<file path="src/rtl/axis_pkt_pkg.sv">
// Shared types and helpers for the AXI4-Stream packet monitor.
// Keep-mask helpers take a zero-extended mask so one definition serves any keep width.
package axis_pkt_pkg;

   localparam int MAX_KEEP_WIDTH = 256;
   localparam int COUNT_WIDTH    = 16;

   typedef enum logic [1:0] {
      KEEP    = 2'd0,
      PARTIAL = 2'd1,
      RUNT    = 2'd2,
      GIANT   = 2'd3
   } err_idx_e;

   typedef enum logic {
      IDLE   = 1'b0,
      IN_PKT = 1'b1
   } monitor_state_e;

   function automatic logic [COUNT_WIDTH-1:0] popcount(input logic [MAX_KEEP_WIDTH-1:0] keep);
      logic [COUNT_WIDTH-1:0] cnt;
      cnt = '0;
      for (int i = 0; i < MAX_KEEP_WIDTH; i++) begin
         cnt = cnt + COUNT_WIDTH'(keep[i]);
      end
      return cnt;
   endfunction

   // Legal masks are 2^n-1 with n>0: adding one to such a mask shares no set bit with it.
   function automatic logic keep_is_contiguous(input logic [MAX_KEEP_WIDTH-1:0] keep);
      return (keep != '0) && ((keep & (keep + MAX_KEEP_WIDTH'(1))) == '0);
   endfunction

endpackage

</file>
<file path="src/rtl/axis_skid_slice.sv">
// Two-entry register slice (main + skid) with a registered upstream ready.
// Ready never depends combinationally on the downstream ready.
module axis_skid_slice #(
   parameter int WIDTH = 8
) (
   input  logic             clk,
   input  logic             rst,
   input  logic [WIDTH-1:0] s_data,
   input  logic             s_valid,
   output logic             s_ready,
   output logic [WIDTH-1:0] m_data,
   output logic             m_valid,
   input  logic             m_ready
);

   logic [WIDTH-1:0] main_data;
   logic [WIDTH-1:0] skid_data;
   logic             main_valid;
   logic             skid_valid;
   logic             skid_valid_next;
   logic             ready_q;
   logic             s_hs;
   logic             main_free;

   assign s_hs      = s_valid && ready_q;
   assign main_free = !main_valid || m_ready;

   // The skid entry only fills when a beat arrives while the main entry is stalled.
   always_comb begin
      skid_valid_next = skid_valid;
      if (main_free) begin
         skid_valid_next = 1'b0;
      end else if (s_hs) begin
         skid_valid_next = 1'b1;
      end
   end

   always_ff @(posedge clk) begin
      if (rst) begin
         main_valid <= 1'b0;
         skid_valid <= 1'b0;
         ready_q    <= 1'b0;
      end else begin
         skid_valid <= skid_valid_next;
         ready_q    <= !skid_valid_next;
         if (main_free) begin
            if (skid_valid) begin
               main_data  <= skid_data;
               main_valid <= 1'b1;
            end else begin
               main_valid <= s_hs;
               if (s_hs) begin
                  main_data <= s_data;
               end
            end
         end else if (s_hs) begin
            skid_data <= s_data;
         end
      end
   end

   assign s_ready = ready_q;
   assign m_data  = main_data;
   assign m_valid = main_valid;

endmodule

</file>
<file path="src/rtl/axis_pkt_monitor.sv">
// In-line AXI4-Stream framing checker: forwards beats through a skid slice and
// keeps packet, byte and error statistics from the input handshakes.
module axis_pkt_monitor #(
   parameter int TDATA_WIDTH   = 512,
   parameter int TKEEP_WIDTH   = TDATA_WIDTH / 8,
   parameter int MIN_PKT_BYTES = 60,
   parameter int MAX_PKT_BYTES = 1518,
   parameter int LEN_WIDTH     = 16
) (
   input  logic                   clk,
   input  logic                   rst,
   input  logic [TDATA_WIDTH-1:0] s_axis_tdata,
   input  logic [TKEEP_WIDTH-1:0] s_axis_tkeep,
   input  logic                   s_axis_tlast,
   input  logic                   s_axis_tvalid,
   output logic                   s_axis_tready,
   output logic [TDATA_WIDTH-1:0] m_axis_tdata,
   output logic [TKEEP_WIDTH-1:0] m_axis_tkeep,
   output logic                   m_axis_tlast,
   output logic                   m_axis_tvalid,
   input  logic                   m_axis_tready,
   input  logic                   stats_clr,
   output logic [31:0]            pkt_cnt,
   output logic [63:0]            byte_cnt,
   output logic [31:0]            err_pkt_cnt,
   output logic [3:0]             err_flags,
   output logic [LEN_WIDTH-1:0]   last_pkt_len,
   output logic                   pkt_done
);

   import axis_pkt_pkg::*;

   localparam int PAYLOAD_WIDTH = TDATA_WIDTH + TKEEP_WIDTH + 1;
   localparam logic [LEN_WIDTH-1:0] MIN_LEN = LEN_WIDTH'(MIN_PKT_BYTES);
   localparam logic [LEN_WIDTH-1:0] MAX_LEN = LEN_WIDTH'(MAX_PKT_BYTES);

   logic [PAYLOAD_WIDTH-1:0] m_payload;

   axis_skid_slice #(
      .WIDTH(PAYLOAD_WIDTH)
   ) u_slice (
      .clk    (clk),
      .rst    (rst),
      .s_data ({s_axis_tdata, s_axis_tkeep, s_axis_tlast}),
      .s_valid(s_axis_tvalid),
      .s_ready(s_axis_tready),
      .m_data (m_payload),
      .m_valid(m_axis_tvalid),
      .m_ready(m_axis_tready)
   );

   assign {m_axis_tdata, m_axis_tkeep, m_axis_tlast} = m_payload;

   monitor_state_e         state;
   logic [LEN_WIDTH-1:0]   len_acc;
   logic [3:0]             err_acc;
   logic                   hs;
   logic                   complete;
   logic [COUNT_WIDTH-1:0] beat_bytes;
   logic [LEN_WIDTH:0]     len_sum;
   logic [LEN_WIDTH-1:0]   len_next;
   logic [3:0]             beat_err;
   logic [3:0]             pkt_err;

   assign hs         = s_axis_tvalid && s_axis_tready;
   assign complete   = hs && s_axis_tlast;
   assign beat_bytes = popcount(MAX_KEEP_WIDTH'(s_axis_tkeep));
   assign len_sum    = {1'b0, len_acc} + (LEN_WIDTH + 1)'(beat_bytes);
   assign len_next   = len_sum[LEN_WIDTH] ? '1 : len_sum[LEN_WIDTH-1:0];

   // A length stuck at all-ones has saturated and is reported as a giant.
   always_comb begin
      beat_err          = '0;
      beat_err[KEEP]    = !keep_is_contiguous(MAX_KEEP_WIDTH'(s_axis_tkeep));
      beat_err[PARTIAL] = !s_axis_tlast && !(&s_axis_tkeep);
      pkt_err           = err_acc | beat_err;
      pkt_err[RUNT]     = len_next < MIN_LEN;
      pkt_err[GIANT]    = (len_next > MAX_LEN) || (&len_next);
   end

   always_ff @(posedge clk) begin
      if (rst) begin
         state   <= IDLE;
         len_acc <= '0;
         err_acc <= '0;
      end else if (hs) begin
         if (s_axis_tlast) begin
            state   <= IDLE;
            len_acc <= '0;
            err_acc <= '0;
         end else begin
            state   <= IN_PKT;
            len_acc <= len_next;
            err_acc <= err_acc | beat_err;
         end
      end
   end

   // A clear coincident with a completion leaves exactly that packet's contribution.
   always_ff @(posedge clk) begin
      if (rst) begin
         pkt_cnt      <= '0;
         byte_cnt     <= '0;
         err_pkt_cnt  <= '0;
         err_flags    <= '0;
         last_pkt_len <= '0;
         pkt_done     <= 1'b0;
      end else begin
         pkt_done    <= complete;
         pkt_cnt     <= (stats_clr ? 32'd0 : pkt_cnt) + {31'd0, complete};
         byte_cnt    <= (stats_clr ? 64'd0 : byte_cnt) + (complete ? 64'(len_next) : 64'd0);
         err_pkt_cnt <= (stats_clr ? 32'd0 : err_pkt_cnt) + {31'd0, complete && (|pkt_err)};
         err_flags   <= (stats_clr ? 4'd0 : err_flags) | (complete ? pkt_err : 4'd0);
         if (complete) begin
            last_pkt_len <= len_next;
         end else if (stats_clr) begin
            last_pkt_len <= '0;
         end
      end
   end

endmodule
</file>
<file path="config.mk">
export PLATFORM = asap7
export DESIGN_NAME = axis_pkt_monitor
export DESIGN_NICKNAME = d
export VERILOG_FILES = /design/src/rtl/axis_pkt_pkg.sv /design/src/rtl/axis_skid_slice.sv /design/src/rtl/axis_pkt_monitor.sv
export SDC_FILE = /design/constraint.sdc
export NUM_CORES = 1
export LEC_CHECK = 0
export BUFFER_PORTS_ARGS = -buffer_cell BUFx2_ASAP7_75t_R
export CAP_MARGIN = 20
export CORE_AREA = 1 1 44.2 44.4
export CORNER = BC
export DETAILED_ROUTE_END_ITERATION = 6
export DIE_AREA = 0 0 45.2 45.4
export PLACE_DENSITY = 0.71
export SYNTH_ARGS = -nofsm -noshare
export SYNTH_HDL_FRONTEND = slang
export SYNTH_SLANG_ARGS = --single-unit
</file>
<file path="constraint.sdc">
# times in ps, capacitances in fF
create_clock -name clk -period 1110 [get_ports clk]
set_clock_uncertainty 5 [all_clocks]
set_input_delay 111 -clock clk [delete_from_list [all_inputs] [get_ports clk]]
set_output_delay 111 -clock clk [all_outputs]
set_load 2 [all_outputs]
</file>
# == After elaboration in Yosys (flattened, before gate mapping) ==
# Cells that the tools add are included.
# word_totals
mem_bits_rw,0
output_inout_bits,728
mem_count,0
ff_bits,1326
latchBits,0
rom_bits,0
# classes
mul,0
bitwise,5
n_mux,16
div,0
order_cmp,2
n_eq_ne,0
n_shift,0
reduce_logical,21
n_addsub,68
# ops
op,count
two-way mux 577 bit,2
adder 16 x 1 -> 16 bit,48
logical NOT 256 bit,1
two-way mux 16 bit,5
adder 64 x 1 -> 65 bit (second input constant),1
AND 64 x 65 -> 65 bit,1
adder 32 x 1 -> 32 bit,2
adder 64 x 16 -> 64 bit,1
two-way mux 32 bit,2
two-way mux 64 bit,1
AND reduction 64 bit,1
nonzero test 64 bit,1
adder 16 x 16 -> 17 bit,1
adder 15 x 1 -> 16 bit,1
> comparator 16 x 11 -> 1 bit (second input constant),1
less-than comparator 16 x 6 -> 1 bit (second input constant),1
AND reduction 16 bit,1
adder 14 x 1 -> 15 bit,1
adder 13 x 1 -> 14 bit,1
adder 12 x 1 -> 13 bit,1
adder 11 x 1 -> 12 bit,1
two-way mux 4 bit,3
adder 10 x 1 -> 11 bit,1
adder 9 x 1 -> 10 bit,1
other kinds (18),32

# == Logic depth before layout (Yosys ltp) ==
# Gate-level depths: netlist (run 1).
# depth
depth_word,70
depth_mapped,39
ltp_nobuf,36

# == Modules after synthesis ==
# From an unflattened synthesis (run 1), not the netlist that was laid out.
# hier_totals
hier_cells,7418
hier_area_um2,940.600
# by_module_without_submodules
module,cells_per_inst,seq_area_each_um2,area_per_inst_um2,n_inst
axis_skid_slice,5657,337.381,737.209,1
axis_pkt_monitor,1761,48.697,203.391,1

# == Worst setup path before layout (run 1) ==
# No wires, ideal clock.
# synth_path
kind,in2reg
startpoint,input s_axis_tkeep[5]
endpoint,register byte_cnt[56]
stages,39
setup_ps,13.9
setup_slack_ps,61.9
path_buffers,3
required_time_ps,1091.1
arrival_time_ps,1029.2
path_cell_list,BUFx2 INVx1 FAx1 INVx1 FAx1 INVx1 FAx1 INVx1 FAx1 INVx1 FAx1 INVx1 FAx1 INVx1 FAx1 FAx1 INVx1 FAx1 (+3 left out) MAJx2 MAJx2 OR3x1 AO211x2 NAND2x1 BUFx2 OA21x2 FAx1 AO211x2 OR2x2 OA211x2 AO211x2 AO21x1 OA21x2 BUFx2 OR5x1 OR3x1 AOI21x1
# synth_between
elab_chain_len,63
# synth_lines
element,line_no,rtl
from (decl),axis_pkt_monitor.sv:13,"input logic [TKEEP_WIDTH-1:0] s_axis_tkeep,"
adder 5 x 1 -> 6 bit,axis_pkt_pkg.sv:24,cnt = cnt + COUNT_WIDTH'(keep[i]);
adder 6 x 1 -> 7 bit,axis_pkt_pkg.sv:24,
adder 7 x 1 -> 8 bit,axis_pkt_pkg.sv:24,
adder 8 x 1 -> 9 bit,axis_pkt_pkg.sv:24,
adder 9 x 1 -> 10 bit,axis_pkt_pkg.sv:24,
adder 10 x 1 -> 11 bit,axis_pkt_pkg.sv:24,
adder 11 x 1 -> 12 bit,axis_pkt_pkg.sv:24,
adder 12 x 1 -> 13 bit,axis_pkt_pkg.sv:24,
adder 13 x 1 -> 14 bit,axis_pkt_pkg.sv:24,
adder 14 x 1 -> 15 bit,axis_pkt_pkg.sv:24,
adder 15 x 1 -> 16 bit,axis_pkt_pkg.sv:24,
adder 16 x 1 -> 16 bit (48 in series),axis_pkt_pkg.sv:24,
adder 16 x 16 -> 17 bit,axis_pkt_monitor.sv:68,"assign len_sum = {1'b0, len_acc} + (LEN_WIDTH + 1)'(beat_bytes);"
two-way mux 16 bit,axis_pkt_monitor.sv:69,assign len_next = len_sum[LEN_WIDTH] ? '1 : len_sum[LEN_WIDTH-1:0];
two-way mux 16 bit,axis_pkt_monitor.sv:111,byte_cnt <= (stats_clr ? 64'd0 : byte_cnt) + (complete ? 64'(len_next) : 64'd0);
adder 64 x 16 -> 64 bit,axis_pkt_monitor.sv:111,
to (signal assigned),axis_pkt_monitor.sv:111,
to (decl),axis_pkt_monitor.sv:24,"output logic [63:0] byte_cnt,"
# Every way passes these cells.
# A chain may end at the register's enable or synchronous reset.

# == Final worst setup path (run 1) ==
# layout_path
startpoint,input s_axis_tkeep[0]
endpoint,register err_pkt_cnt[25]
# layout_between
elab_chain_len,70
elab_cells_between_ends,82
# layout_lines
element,line_no,rtl
adder 1 x 1 -> 2 bit,axis_pkt_pkg.sv:24,
adder 2 x 1 -> 3 bit,axis_pkt_pkg.sv:24,
adder 3 x 1 -> 4 bit,axis_pkt_pkg.sv:24,
adder 4 x 1 -> 5 bit,axis_pkt_pkg.sv:24,
adder 5 x 1 -> 6 bit,axis_pkt_pkg.sv:24,
adder 6 x 1 -> 7 bit,axis_pkt_pkg.sv:24,
adder 7 x 1 -> 8 bit,axis_pkt_pkg.sv:24,
adder 8 x 1 -> 9 bit,axis_pkt_pkg.sv:24,
(+7 left out),-,
adder 16 x 1 -> 16 bit (48 in series),axis_pkt_pkg.sv:24,
adder 16 x 16 -> 17 bit,axis_pkt_monitor.sv:68,
two-way mux 16 bit,axis_pkt_monitor.sv:69,
> comparator 16 x 11 -> 1 bit or AND reduction 16 bit (tied branches),axis_pkt_monitor.sv:78,pkt_err[GIANT] = (len_next > MAX_LEN) || (&len_next);
logical OR 1 bit,axis_pkt_monitor.sv:78,
OR reduction 4 bit *,axis_pkt_monitor.sv:112,"err_pkt_cnt <= (stats_clr ? 32'd0 : err_pkt_cnt) + {31'd0, complete && (|pkt_err)};"
logical AND 1 bit *,axis_pkt_monitor.sv:112,
adder 32 x 1 -> 32 bit *,axis_pkt_monitor.sv:112,
to (signal assigned),axis_pkt_monitor.sv:112,
to (decl),axis_pkt_monitor.sv:25,"output logic [31:0] err_pkt_cnt,"
# Every way passes the cells marked *; elsewhere a longest branch is shown, timed or not.

==> results.tsv, run 1 <==
stage	metric	value	unit
routing	detailroute.via_count	65089	
synthesis	avgSynthCellArea	0.130	um^2
critical_path	worstSetupEndpointType	flip-flop	
synthesis	mapped_nets	7456	
sta	timing.final.max_slew_violations	134	
sta	setup_viol	0	
critical_path	r2r_setup_slk	175	ps
pwr	cellLeakagePower	638	nW
clock_network	postCtsSetupRepairBufs	0	
global_routing	grt_most_used_layer	M2	
run_status	run_status	finished with violations	
clock_network	cts-resized-gates	0	
sta	fin_crit	1027	ps
finish	nNetsFinal	8427	
routing	wl	24.2	mm
routing	drt_iter0_markers	1605	
synthesis	post_syn_area	887	um^2
global_routing	grt_util_m2	0.297	
clock_network	tritoncts	built	
clock_network	cts-hold-fix-buffers	0	
critical_path	critical_path.max_fanout	18	
finish	post-route-cell-area	1010	um^2
clock_network	cts_max_path_buffers	3	
floorplanning	die_width	45.2	um
routing	detailed_route_drc_error_count	0	
clock_network	cts_root_buffer	BUFx16f_ASAP7_75t_R	
routing	routed_wire_length_per_instance	2.94	um
pwr	vdd_ir_drop_max	12.8	mV
routing	number_of_optimization_iterations_in_the_first_detailed_route_pass	5	
synthesis	synth_ff_type	DFFHQNx1_ASAP7_75t_R	
sta	final_min_period_over_clock_period	0.925	
sta	max_slew_margin	-0.248	
routing	residual_antenna_violating_net_count_after_detailed_routing	0	
floorplanning	floorplan.die_area	2050	um^2
critical_path	worst-setup-path-type	primary input to flip-flop	
synthesis	synthesis.instances	6816	
sta	hold_violations	0	
finish	n_antenna_cell	0	
critical_path	path_common_cell	FAx1_ASAP7_75t_R	
placement	hpwlAfterDp	18.3	mm
critical_path	crit_path_start_kind	primary input	
job	timing.max_cap.violations	0	
synthesis	async_flop_share	0	
critical_path	worst_path_max_delay_cell	FAx1_ASAP7_75t_R	
synthesis	synth_seq_area_share	0.435	
clock_network	worst_setup_hold_path_clk_slew	15	ps
placement	place.port_buffers	1309	
global_routing	maximum_number_of_pins_on_one_net_before_global_route_repair	162	
clock_network	cts_buffers	71	
critical_path	arrival	1085	ps
floorplanning	num_rows	160	
pwr	power.density	7030	nW/um^2
global_routing	first_global_vias	57900	
floorplanning	floorplan.initialDensity	0.476	
synthesis	count_of_unique_library_cells_instantiated_by_yosys	45	
clock_network	insertion_delay	81	ps
floorplanning	fp.coreArea	1860	um^2
sta	grt_setup_unrepaired	no	
placement	gp_routability_congestion	0.617	
run_status	failed_checks	slew limit	
sta	totalNegativeSetupSlack	0	ps
finish	drive_above_1_share	0.330	
pwr	fin_total_pwr	7.08	mW
synthesis	synthesis.yosys.warnings	1	
global_routing	gr_usage_total	0.135	
global_routing	global_route.usage.m3	0.242	
clock_network	htreeDepth	3	
placement	place.detailed.instances	8112	
clock_network	cts.sinks	1324	
finish	instances_no_fill	8239	
finish	area_delta_synth_final	13.6	%
placement	placed_area	966	um^2
global_routing	wire_length_of_the_first_global_routing_pass	34.9	mm
critical_path	critical-path-max-stage-delay	80	ps
global_routing	grt-ovfl-total	0	
floorplanning	dieHeight	45.4	um
floorplanning	io_pins	1310	
min_path	worstHoldPathType	flip-flop to flip-flop	
sta	worst-slew-pin-transition	399	ps
sta	achievable-frequency	0.974	GHz
critical_path	timing.critical_path.required	1168	ps
synthesis	ys_ff_latch	1324	
global_routing	global_route.usage.m4	0.0705	
routing	via_count_normalized_by_instance_count	7.90	
## final cells by class
cell class              instances  area (um^2)
fillers                      9301          856
multi-input cells            4138          428
flip-flops and latches       1324          386
repair buffers               1362          102
inverters                     890         38.9
clock buffers                 105         37.0
well taps                     401         11.7
clock inverters                19         3.99
## through the flow
stage          hold slack (ps)  worst slack (ps)   util
3_3_place_gp              30.1              20.9  0.518
4_1_cts                   19.7               105  0.540
5_1_grt                   29.5              50.9  0.541
2_1_floorplan             29.0              61.9      -
6_report                  31.1              83.2  0.541
3_5_place_dp              30.8              15.0  0.518
## report_power, final
| part | total (mW) | switching [mW] | internal (mW) | leakage, nW |
|---|---|---|---|---|
| Clock | 1.69 | 0.682 | 1.01 | 40.0 |
| Sequential | 2.69 | 0.277 | 2.41 | 193 |
| Combinational | 2.71 | 1.42 | 1.29 | 404 |
| Total | 7.08 | 2.38 | 4.70 | 638 |
## registers in the layout, summed over array words and instances (netlist names), 2 cells and up
signal,count
byte_cnt,64
err_acc,2
err_flags,4
err_pkt_cnt,32
last_pkt_len,16
len_acc,16
pkt_cnt,32
u_slice.m_data,577
u_slice.skid_data,577
## worst max-delay path: cells and delay by family
family / cells / cell delay, ps
adder cells (fa/ha/maj): 11 / 440
AO/OA/AOI/OAI: 7 / 131
buffers and inverters: 10 / 166
AND/OR/NAND/NOR: 6 / 207
XOR/XNOR: 1 / 18
## cell usage in the layout, fill, tap and decap left out, drive strengths merged, types with 119 or more instances in the layout
master  count
DFFHQN   1324
NAND2     558
BUF      1467
OA211     618
INV       901
AOI21     602
AO21      661
NOR2      705
OR2       128
AND2      119
## worst paths after layout
kind / cells past startpoint / from / end
setup reg to reg: 33 / len_acc[0] / err_pkt_cnt[25]
hold reg to reg: 1 / err_flags[0] / err_flags[0]
setup / recovery: 35 / s_axis_tkeep[0] / err_pkt_cnt[25]
hold / removal: 1 / err_flags[0] / err_flags[0]
## kinds of logic (layout without fill, tap and decap cells)
group / after synthesis / after routing / share of synthesized area
XOR/XNOR: 118 / 118 / 0.0214
buffers and inverters: 1354 / 2376 / 0.0824
adder cells (fa/ha/maj): 65 / 65 / 0.0144
AO/OA/AOI/OAI: 2070 / 2070 / 0.255
AND/OR/NAND/NOR: 1885 / 1885 / 0.191
flip-flops: 1324 / 1324 / 0.435
## synth_stat cells (all sizes together) (73+ instances only)
| master | instances | area, um^2 |
|---|---|---|
| AND2 | 119 | 10.4 |
| AND3 | 73 | 6.39 |
| AO21 | 661 | 57.8 |
| AOI21 | 602 | 70.2 |
| BUF | 464 | 34.1 |
| DFFHQN | 1324 | 386 |
| INV | 890 | 38.9 |
| NAND2 | 558 | 48.8 |
| NOR2 | 705 | 61.7 |
| OA21 | 73 | 7.45 |
| OA211 | 618 | 72.1 |
| OR2 | 128 | 11.2 |
| OR3 | 114 | 9.97 |
| XNOR2 | 107 | 17.2 |
## layer usage
layer | up-vias | routed length [um] | share of wire
M5 | 12 | 1920 | 0.079
M3 | 4640 | 10300 | 0.42
M7 | - | 2 | 0.000083
M6 | 4 | 34 | 0.0014
M4 | 1045 | 3760 | 0.16
M1 | 24366 | - | -
M2 | 35022 | 8230 | 0.34
Note: power is estimated with default switching activity, not from simulation.
==> run 2, diff against run 1 <==
- PLACE_DENSITY: 0.71 -> 0.74
- SETUP_SLACK_MARGIN: unset -> 30.0
- SYNTH_HIERARCHICAL: unset -> 1
- SYNTH_MINIMUM_KEEP_SIZE: unset -> 0
==> run 2 against run 1 <==
Net effect: the flow still finishes with violations (slew limit); die area is the same; final area up 3.9%; global-route usage increased by 0.14 points; via count increased by 3.7%; power up 3.7%; utilization up 2.1 points; combinational power is 9.6% higher; first-iteration DRC count grew 12%; hold slack improved by 0.081 ps; clock-buffer cell count is 5 higher; synthesized area up 6.1%; sequential power hardly changed.
==> results.tsv, run 2 <==
stage	metric	value	unit	change
run_status	run_status	finished with violations		
run_status	failed_checks	slew limit		
clock_network	worst_setup_hold_path_clk_slew	15	ps	about the same
finish	area_delta_synth_final	11.3	%	
clock_network	tritoncts	built		
critical_path	worst-setup-path-type	primary input to flip-flop		
clock_network	cts-resized-gates	0		unchanged
sta	hold_violations	0		unchanged
sta	worst-slew-pin-transition	356	ps	-43.2 ps
routing	drt_iter0_markers	1790		+12%
sta	achievable-frequency	0.955	GHz	-1.9%
placement	hpwlAfterDp	18.1	mm	-0.93%
global_routing	gr_usage_total	0.137		+0.00138
global_routing	grt-ovfl-total	0		unchanged
clock_network	postCtsSetupRepairBufs	0		unchanged
finish	instances_no_fill	8820		+7.1%
clock_network	insertion_delay	81	ps	about the same
critical_path	crit_path_start_kind	primary input		
floorplanning	num_rows	160		unchanged
sta	final_min_period_over_clock_period	0.943		+0.0180
synthesis	post_synth_main_area_contributors	DFFHQNx1_ASAP7_75t_R 41%, AOI21x1_ASAP7_75t_R 7.6%, OA21x2_ASAP7_75t_R 7.0%		
routing	detailroute.via_count	67469		+3.7%
clock_network	cts-hold-fix-buffers	0		unchanged
clock_network	cts_max_path_buffers	3		unchanged
global_routing	maximum_number_of_pins_on_one_net_before_global_route_repair	135		-17%
synthesis	post_syn_area	941	um^2	+6.1%
job	timing.max_cap.violations	0		unchanged
synthesis	ys_ff_latch	1324		unchanged
clock_network	cts.sinks	1324		unchanged
synthesis	yosys.area_share.xor_xnor	0.0163		-0.00517
sta	fin_crit	1047	ps	+19.9 ps
synthesis	synthesis.yosys.warnings	33		+32
synthesis	compound_gate_fraction_of_synth_area	0.230		-0.0252
global_routing	wire_length_of_the_first_global_routing_pass	35.8	mm	+2.5%
clock_network	htreeDepth	3		unchanged
sta	grt_setup_unrepaired	no		
floorplanning	floorplan.die_area	2050	um^2	unchanged
synthesis	synth_top_cell_by_area	DFFHQNx1_ASAP7_75t_R		
routing	routed_wire_length_per_instance	2.78	um	-5.4%
global_routing	first_global_vias	61589		+6.4%
critical_path	arrival	1106	ps	+21 ps
synthesis	count_of_unique_library_cells_instantiated_by_yosys	51		+13%
pwr	power.density	7020	nW/um^2	-0.20%
synthesis	synth_ff_type	DFFHQNx1_ASAP7_75t_R		
synthesis	synth-simple-area-share	0.234		+0.0424
routing	wl	24.5	mm	+1.3%
critical_path	path_common_cell	FAx1_ASAP7_75t_R		
finish	nNetsFinal	9004		+6.8%
routing	number_of_optimization_iterations_in_the_first_detailed_route_pass	6		+1
floorplanning	floorplan.initialDensity	0.505		+0.0290
finish	n_antenna_cell	0		unchanged
synthesis	mapped_nets	8058		+8.1%
routing	detailed_route_drc_error_count	0		unchanged
floorplanning	fp.coreArea	1860	um^2	unchanged
finish	mostFrequentLayoutCells	1323 x DFFHQNx1_ASAP7_75t_R, 1318 x BUFx2_ASAP7_75t_R, 881 x INVx1_ASAP7_75t_R		
sta	max_slew_margin	-0.113		+0.135
clock_network	cts_root_buffer	BUFx16f_ASAP7_75t_R		
routing	via_count_normalized_by_instance_count	7.65		-3.2%
synthesis	async_flop_share	0		unchanged
critical_path	worstSetupEndpointType	flip-flop		
pwr	cellLeakagePower	646	nW	+1.3%
critical_path	critical_path.max_fanout	10		-8
critical_path	critical-path-max-stage-delay	57	ps	-24 ps
synthesis	synth_seq_area_share	0.410		-0.0250
sta	timing.final.max_slew_violations	74		-45%
floorplanning	die_width	45.2	um	unchanged
synthesis	synthesis.instances	7418		+8.8%
sta	setup_viol	0		unchanged
finish	final_common_cell	DFFHQNx1_ASAP7_75t_R		
clock_network	cts_buffers	70		-1.4%
synthesis	netlist_top_cells_count	1324 x DFFHQNx1_ASAP7_75t_R, 882 x INVx1_ASAP7_75t_R, 716 x NOR2x1_ASAP7_75t_R		
placement	place.port_buffers	1309		unchanged
pwr	fin_total_pwr	7.34	mW	+3.7%
floorplanning	dieHeight	45.4	um	unchanged
pwr	vdd_ir_drop_max	11.3	mV	-12%
placement	gp_routability_congestion	0.632		+2.5%
synthesis	synth_top_cell_area_share	0.410		-0.0250
min_path	worstHoldPathType	flip-flop to flip-flop		
floorplanning	io_pins	1310		unchanged
synthesis	avgSynthCellArea	0.127	um^2	-2.5%
synthesis	combinational_family_with_the_most_area_after_synthesis	simple AND/OR/NAND/NOR gates		
placement	place.detailed.instances	8693		+7.2%
critical_path	worst_path_max_delay_cell	FAx1_ASAP7_75t_R		
critical_path	timing.critical_path.required	1169	ps	about the same
synthesis	yosysMostFrequentCell	DFFHQNx1_ASAP7_75t_R		
finish	drive_above_1_share	0.298		-0.0323
routing	residual_antenna_violating_net_count_after_detailed_routing	0		unchanged
synthesis	synth_fa_ha_area_frac	0.0140		-0.000407
## run 2: changes by cell type after synthesis, moves of 17 or more
cell / change
XNOR2x2_ASAP7_75t_R: -26
OA211x2_ASAP7_75t_R: -588
OR2x2_ASAP7_75t_R: -66
AND3x1_ASAP7_75t_R: +562
BUFx3_ASAP7_75t_R: +147
OA21x2_ASAP7_75t_R: +573
AND4x1_ASAP7_75t_R: -21
BUFx12f_ASAP7_75t_R: +54
AND2x2_ASAP7_75t_R: -19
BUFx2_ASAP7_75t_R: -146
OR4x1_ASAP7_75t_R: +17
NAND2x1_ASAP7_75t_R: +68
## run 2: cell type report
type	instances	area, um^2
flip-flops and latches	1324	386
multi-input cells	4683	465
repair buffers	1401	105
clock inverters	17	2.87
well taps	401	11.7
inverters	884	38.7
fillers	9472	817
clock buffers	110	37.6
## run 2: final timing paths
check | start | end | slack [ps] | cells past startpoint
hold reg to reg | u_slice/m_data[509] | u_slice/m_data[509] | 31 | 1
hold / removal | u_slice/m_data[509] | u_slice/m_data[509] | 31 | 1
setup reg to reg | len_acc[0] | byte_cnt[24] | 141 | 34
setup / recovery | s_axis_tkeep[43] | byte_cnt[24] | 63 | 36
## run 2: cells by family after synthesis
logic type      after synthesis
flops                      1324
xor+xnor                     95
buf+inv                    1411
fa+ha+maj                    68
simple gates               2457
compound gates             2063
## run 2: report_power, final
group          switching [mW]  internal (mW)  total [mW]
Clock                   0.676           1.01        1.69
Combinational            1.53           1.45        2.97
Sequential              0.280           2.40        2.68
Total                    2.48           4.86        7.34
## run 2: metal layers
layer | global-route usage | routed length, um
M7 | 0 | 0
M6 | 0.000268 | 10
M5 | 0.0622 | 1850
M4 | 0.0737 | 3520
M3 | 0.245 | 10600
M2 | 0.298 | 8570
## run 2: stage by stage
stage | utilization | setup WS [ps] | TNS (ps) | area, um^2 | hold WS (ps)
after CTS | 0.562 | 94.2 | 0 | 1050 | 19.3
after detailed placement | 0.540 | -0.378 | -0.809 | 1010 | 31.1
final | 0.562 | 63.2 | 0 | 1050 | 31.1
after global placement | 0.540 | 11.3 | 0 | 1010 | 30.9
after global routing | 0.562 | 42.9 | 0 | 1050 | 27.5
after floorplan | - | 41.9 | 0 | 941 | 30.2
## run 2: critical path, delay by kind of cell
kind / cells / cell delay [ps]
AO/OA/AOI/OAI: 9 / 209
buffers and inverters: 8 / 107
AND/OR/NAND/NOR: 5 / 139
adder cells (fa/ha/maj): 14 / 528
==> run 3, diff against run 2 <==
- CELL_PAD_IN_SITES_DETAIL_PLACEMENT: unset -> 1
- CELL_PAD_IN_SITES_GLOBAL_PLACEMENT: unset -> 2
- CORE_AREA: 1 1 44.2 44.4 -> unset
- CORE_ASPECT_RATIO: unset -> 1.1
- CORE_UTILIZATION: unset -> 37
- DIE_AREA: 0 0 45.2 45.4 -> unset
- GPL_TIMING_DRIVEN: unset -> 0
- PLACE_DENSITY: 0.74 -> unset
- PLACE_DENSITY_LB_ADDON: unset -> 0.12
==> run 3 against run 2 <==
Net effect: critical endpoint is now byte_cnt[60]; global-route usage is 0.40 points lower; cell count is 6.2% higher; die area is 34% higher; fmax is 0.75% lower; combinational power is 4% higher; register-to-register slack hardly changed; non-clock buffer count is 454 higher; sequential power hardly changed; clock-buffer cell count is 2 higher; the run now ends clean; wire length is 29% higher.
==> results.tsv, run 3 (synthesis gave the netlist of run 2 again) <==
stage	metric	value	unit	change
clock_network	cts_buffers	74		+5.7%
finish	nNetsFinal	9462		+5.1%
floorplanning	dieHeight	54.9	um	+21%
critical_path	r2r-start	len_acc[0]		
clock_network	cts_max_path_buffers	3		unchanged
min_path	worstHoldPathType	primary input to flip-flop		
clock_network	worst_setup_hold_path_clk_slew	17	ps	+2 ps
critical_path	cp.buffers_inverters	9		+1
critical_path	timing.critical_path.required	1180	ps	+11 ps
pwr	power.density	6900	nW/um^2	-1.7%
sta	fin_crit	1055	ps	+7.94 ps
critical_path	cp-startpoint	s_axis_tkeep[31]		
floorplanning	fp.coreArea	2530	um^2	+36%
pwr	cellLeakagePower	702	nW	+8.8%
finish	multiInputGateArea	465	um^2	about the same
routing	drt_iter0_markers	1205		-33%
min_path	timing.hold.worst_path_depth	2		+1
finish	n_antenna_cell	0		unchanged
critical_path	worstSetupEndpointType	flip-flop		
routing	routedLengthm2	12.0	mm	+39%
global_routing	maximum_number_of_pins_on_one_net_before_global_route_repair	25		-81%
routing	routed-wl-m4	3.30	mm	-6.1%
floorplanning	die_width	50.1	um	+11%
routing	residual_antenna_violating_net_count_after_detailed_routing	0		unchanged
finish	fillers	16278		+72%
routing	routed_wire_length_per_instance	3.39	um	+22%
global_routing	grt-ovfl-total	0		unchanged
clock_network	tritoncts	built		
routing	detailed_route_drc_error_count	0		unchanged
critical_path	timing.rr.end	byte_cnt[60]		
sta	hold_violations	0		unchanged
routing	number_of_optimization_iterations_in_the_first_detailed_route_pass	6		unchanged
floorplanning	num_rows	195		+22%
sta	achievable-frequency	0.948	GHz	-0.75%
critical_path	critical-path-max-stage-delay	53	ps	-4 ps
job	timing.max_cap.violations	0		unchanged
critical_path	worst_path_max_delay_cell	FAx1_ASAP7_75t_R		
sta	timing.final.max_slew_violations	0		-100%
sta	grt_setup_unrepaired	yes		
floorplanning	floorplan.initialDensity	0.372		-0.132
clock_network	cts.sinks	1324		unchanged
clock_network	insertion_delay	84	ps	+2 ps
finish	mostFrequentLayoutCells	1625 x BUFx2_ASAP7_75t_R, 1324 x DFFHQNx1_ASAP7_75t_R, 878 x INVx1_ASAP7_75t_R		
global_routing	gr_usage_total	0.133		-0.00399
finish	drive_above_1_share	0.335		+0.0369
global_routing	wire_length_of_the_first_global_routing_pass	44.1	mm	+23%
sta	final_min_period_over_clock_period	0.950		+0.00716
sta	max_slew_margin	0.627		+0.740
clock_network	cts_root_buffer	BUFx16f_ASAP7_75t_R		
critical_path	critPathTopFamily	adder cells		
critical_path	worst-setup-path-type	primary input to flip-flop		
routing	wl_m3	14.1	mm	+33%
critical_path	path_common_cell	FAx1_ASAP7_75t_R		
critical_path	ff2ff_path_depth	35		+2.9%
finish	area_delta_synth_final	16.5	%	
floorplanning	floorplan.die_area	2750	um^2	+34%
sta	worst-slew-pin-transition	119	ps	-237 ps
finish	final_common_cell	BUFx2_ASAP7_75t_R		
pwr	vdd_ir_drop_max	8.82	mV	-22%
min_path	worstHoldStart	s_axis_tdata[413]		
floorplanning	io_pins	1310		unchanged
clock_network	htreeDepth	3		unchanged
critical_path	arrival	1125	ps	+19 ps
routing	via_count_normalized_by_instance_count	7.52		-1.7%
placement	hpwlAfterDp	25.3	mm	+39%
critical_path	crit_path_start_kind	primary input		
sta	totalNegativeSetupSlack	0	ps	unchanged
global_routing	first_global_vias	67085		+8.9%
critical_path	critical_path.max_fanout	8		-2
run_status	run_status	finished, final reports clean		
finish	area.sequential	386	um^2	about the same
finish	fin_util	0.433		-0.128
sta	setup_viol	0		unchanged
placement	place.port_buffers	1309		unchanged
routing	detailroute.via_count	70448		+4.4%
clock_network	cts-hold-fix-buffers	0		unchanged
min_path	holdPathEnd	u_slice/skid_data[478]		
critical_path	r2r_setup_slk	142	ps	about the same
routing	wl	31.8	mm	+29%
placement	gp_routability_congestion	0.602		-4.9%
[run 3: layout make-up]
cell class,instances,share of cell area
well taps,488,0.0130
clock inverters,24,0.00326
flip-flops and latches,1324,0.352
inverters,884,0.0354
repair buffers,1328,0.0887
multi-input cells,4683,0.424
clock buffers,112,0.0360
plain buffers,527,0.0471
[run 3: worst max-delay path by stage]
stage | endpoint | slack [ps] | cells after the start
global route | byte_cnt[50] | 28 | 38
CTS | byte_cnt[50] | 31 | 38
global placement | byte_cnt[48] | -87 | 37
detailed placement | byte_cnt[48] | -91 | 37
finish | byte_cnt[60] | 55 | 37
floorplan | byte_cnt[48] | 42 | 38
[run 3: repair_timing]
action                                  in CTS  in global routing
setup buffers                                4                 14
pin swaps                                    5                 27
endpoints found under the setup margin      25                 33
gates cloned                                 0                  1
gates resized for setup                      1                 20
[run 3: layer usage]
| metal | global-route usage | vias up | part of all wire |
|---|---|---|---|
| M6 | 0 | 2 | 0 |
| M1 | - | 26978 | - |
| M2 | 0.284 | 38932 | 0.38 |
| M5 | 0.0620 | 6 | 0.076 |
| M4 | 0.0588 | 1026 | 0.10 |
| M3 | 0.251 | 3504 | 0.44 |
| M7 | 0 | - | 0 |
[run 3: stage by stage]
stage	cell area, um^2	total power, mW	setup WS (ps)	instances	hold slack [ps]
6_report	1100	7.55	55.3	9370	30.5
5_1_grt	1100	7.76	28.4	9370	25.2
3_3_place_gp	1050	5.69	-87.5	9215	30.9
4_1_cts	1090	7.48	31.2	9355	11.6
2_1_floorplan	941	5.12	41.9	7418	30.2
3_5_place_dp	1050	5.72	-91.4	9215	31.2
[run 3: where the power goes]
part           total, mW  internal, mW  switching (mW)
Combinational       3.09          1.52            1.57
Sequential          2.68          2.40           0.277
Clock               1.79          1.08           0.710
[run 3: worst register-to-register path, delay by kind of cell (launching register included)]
family                     cells  stage delay, ps
AOI/OAI and AO/OA              9             239
adders and majority gates     13             431
buffers and inverters          8             115
and+or+nand+nor                5             125
DFF                            1              46
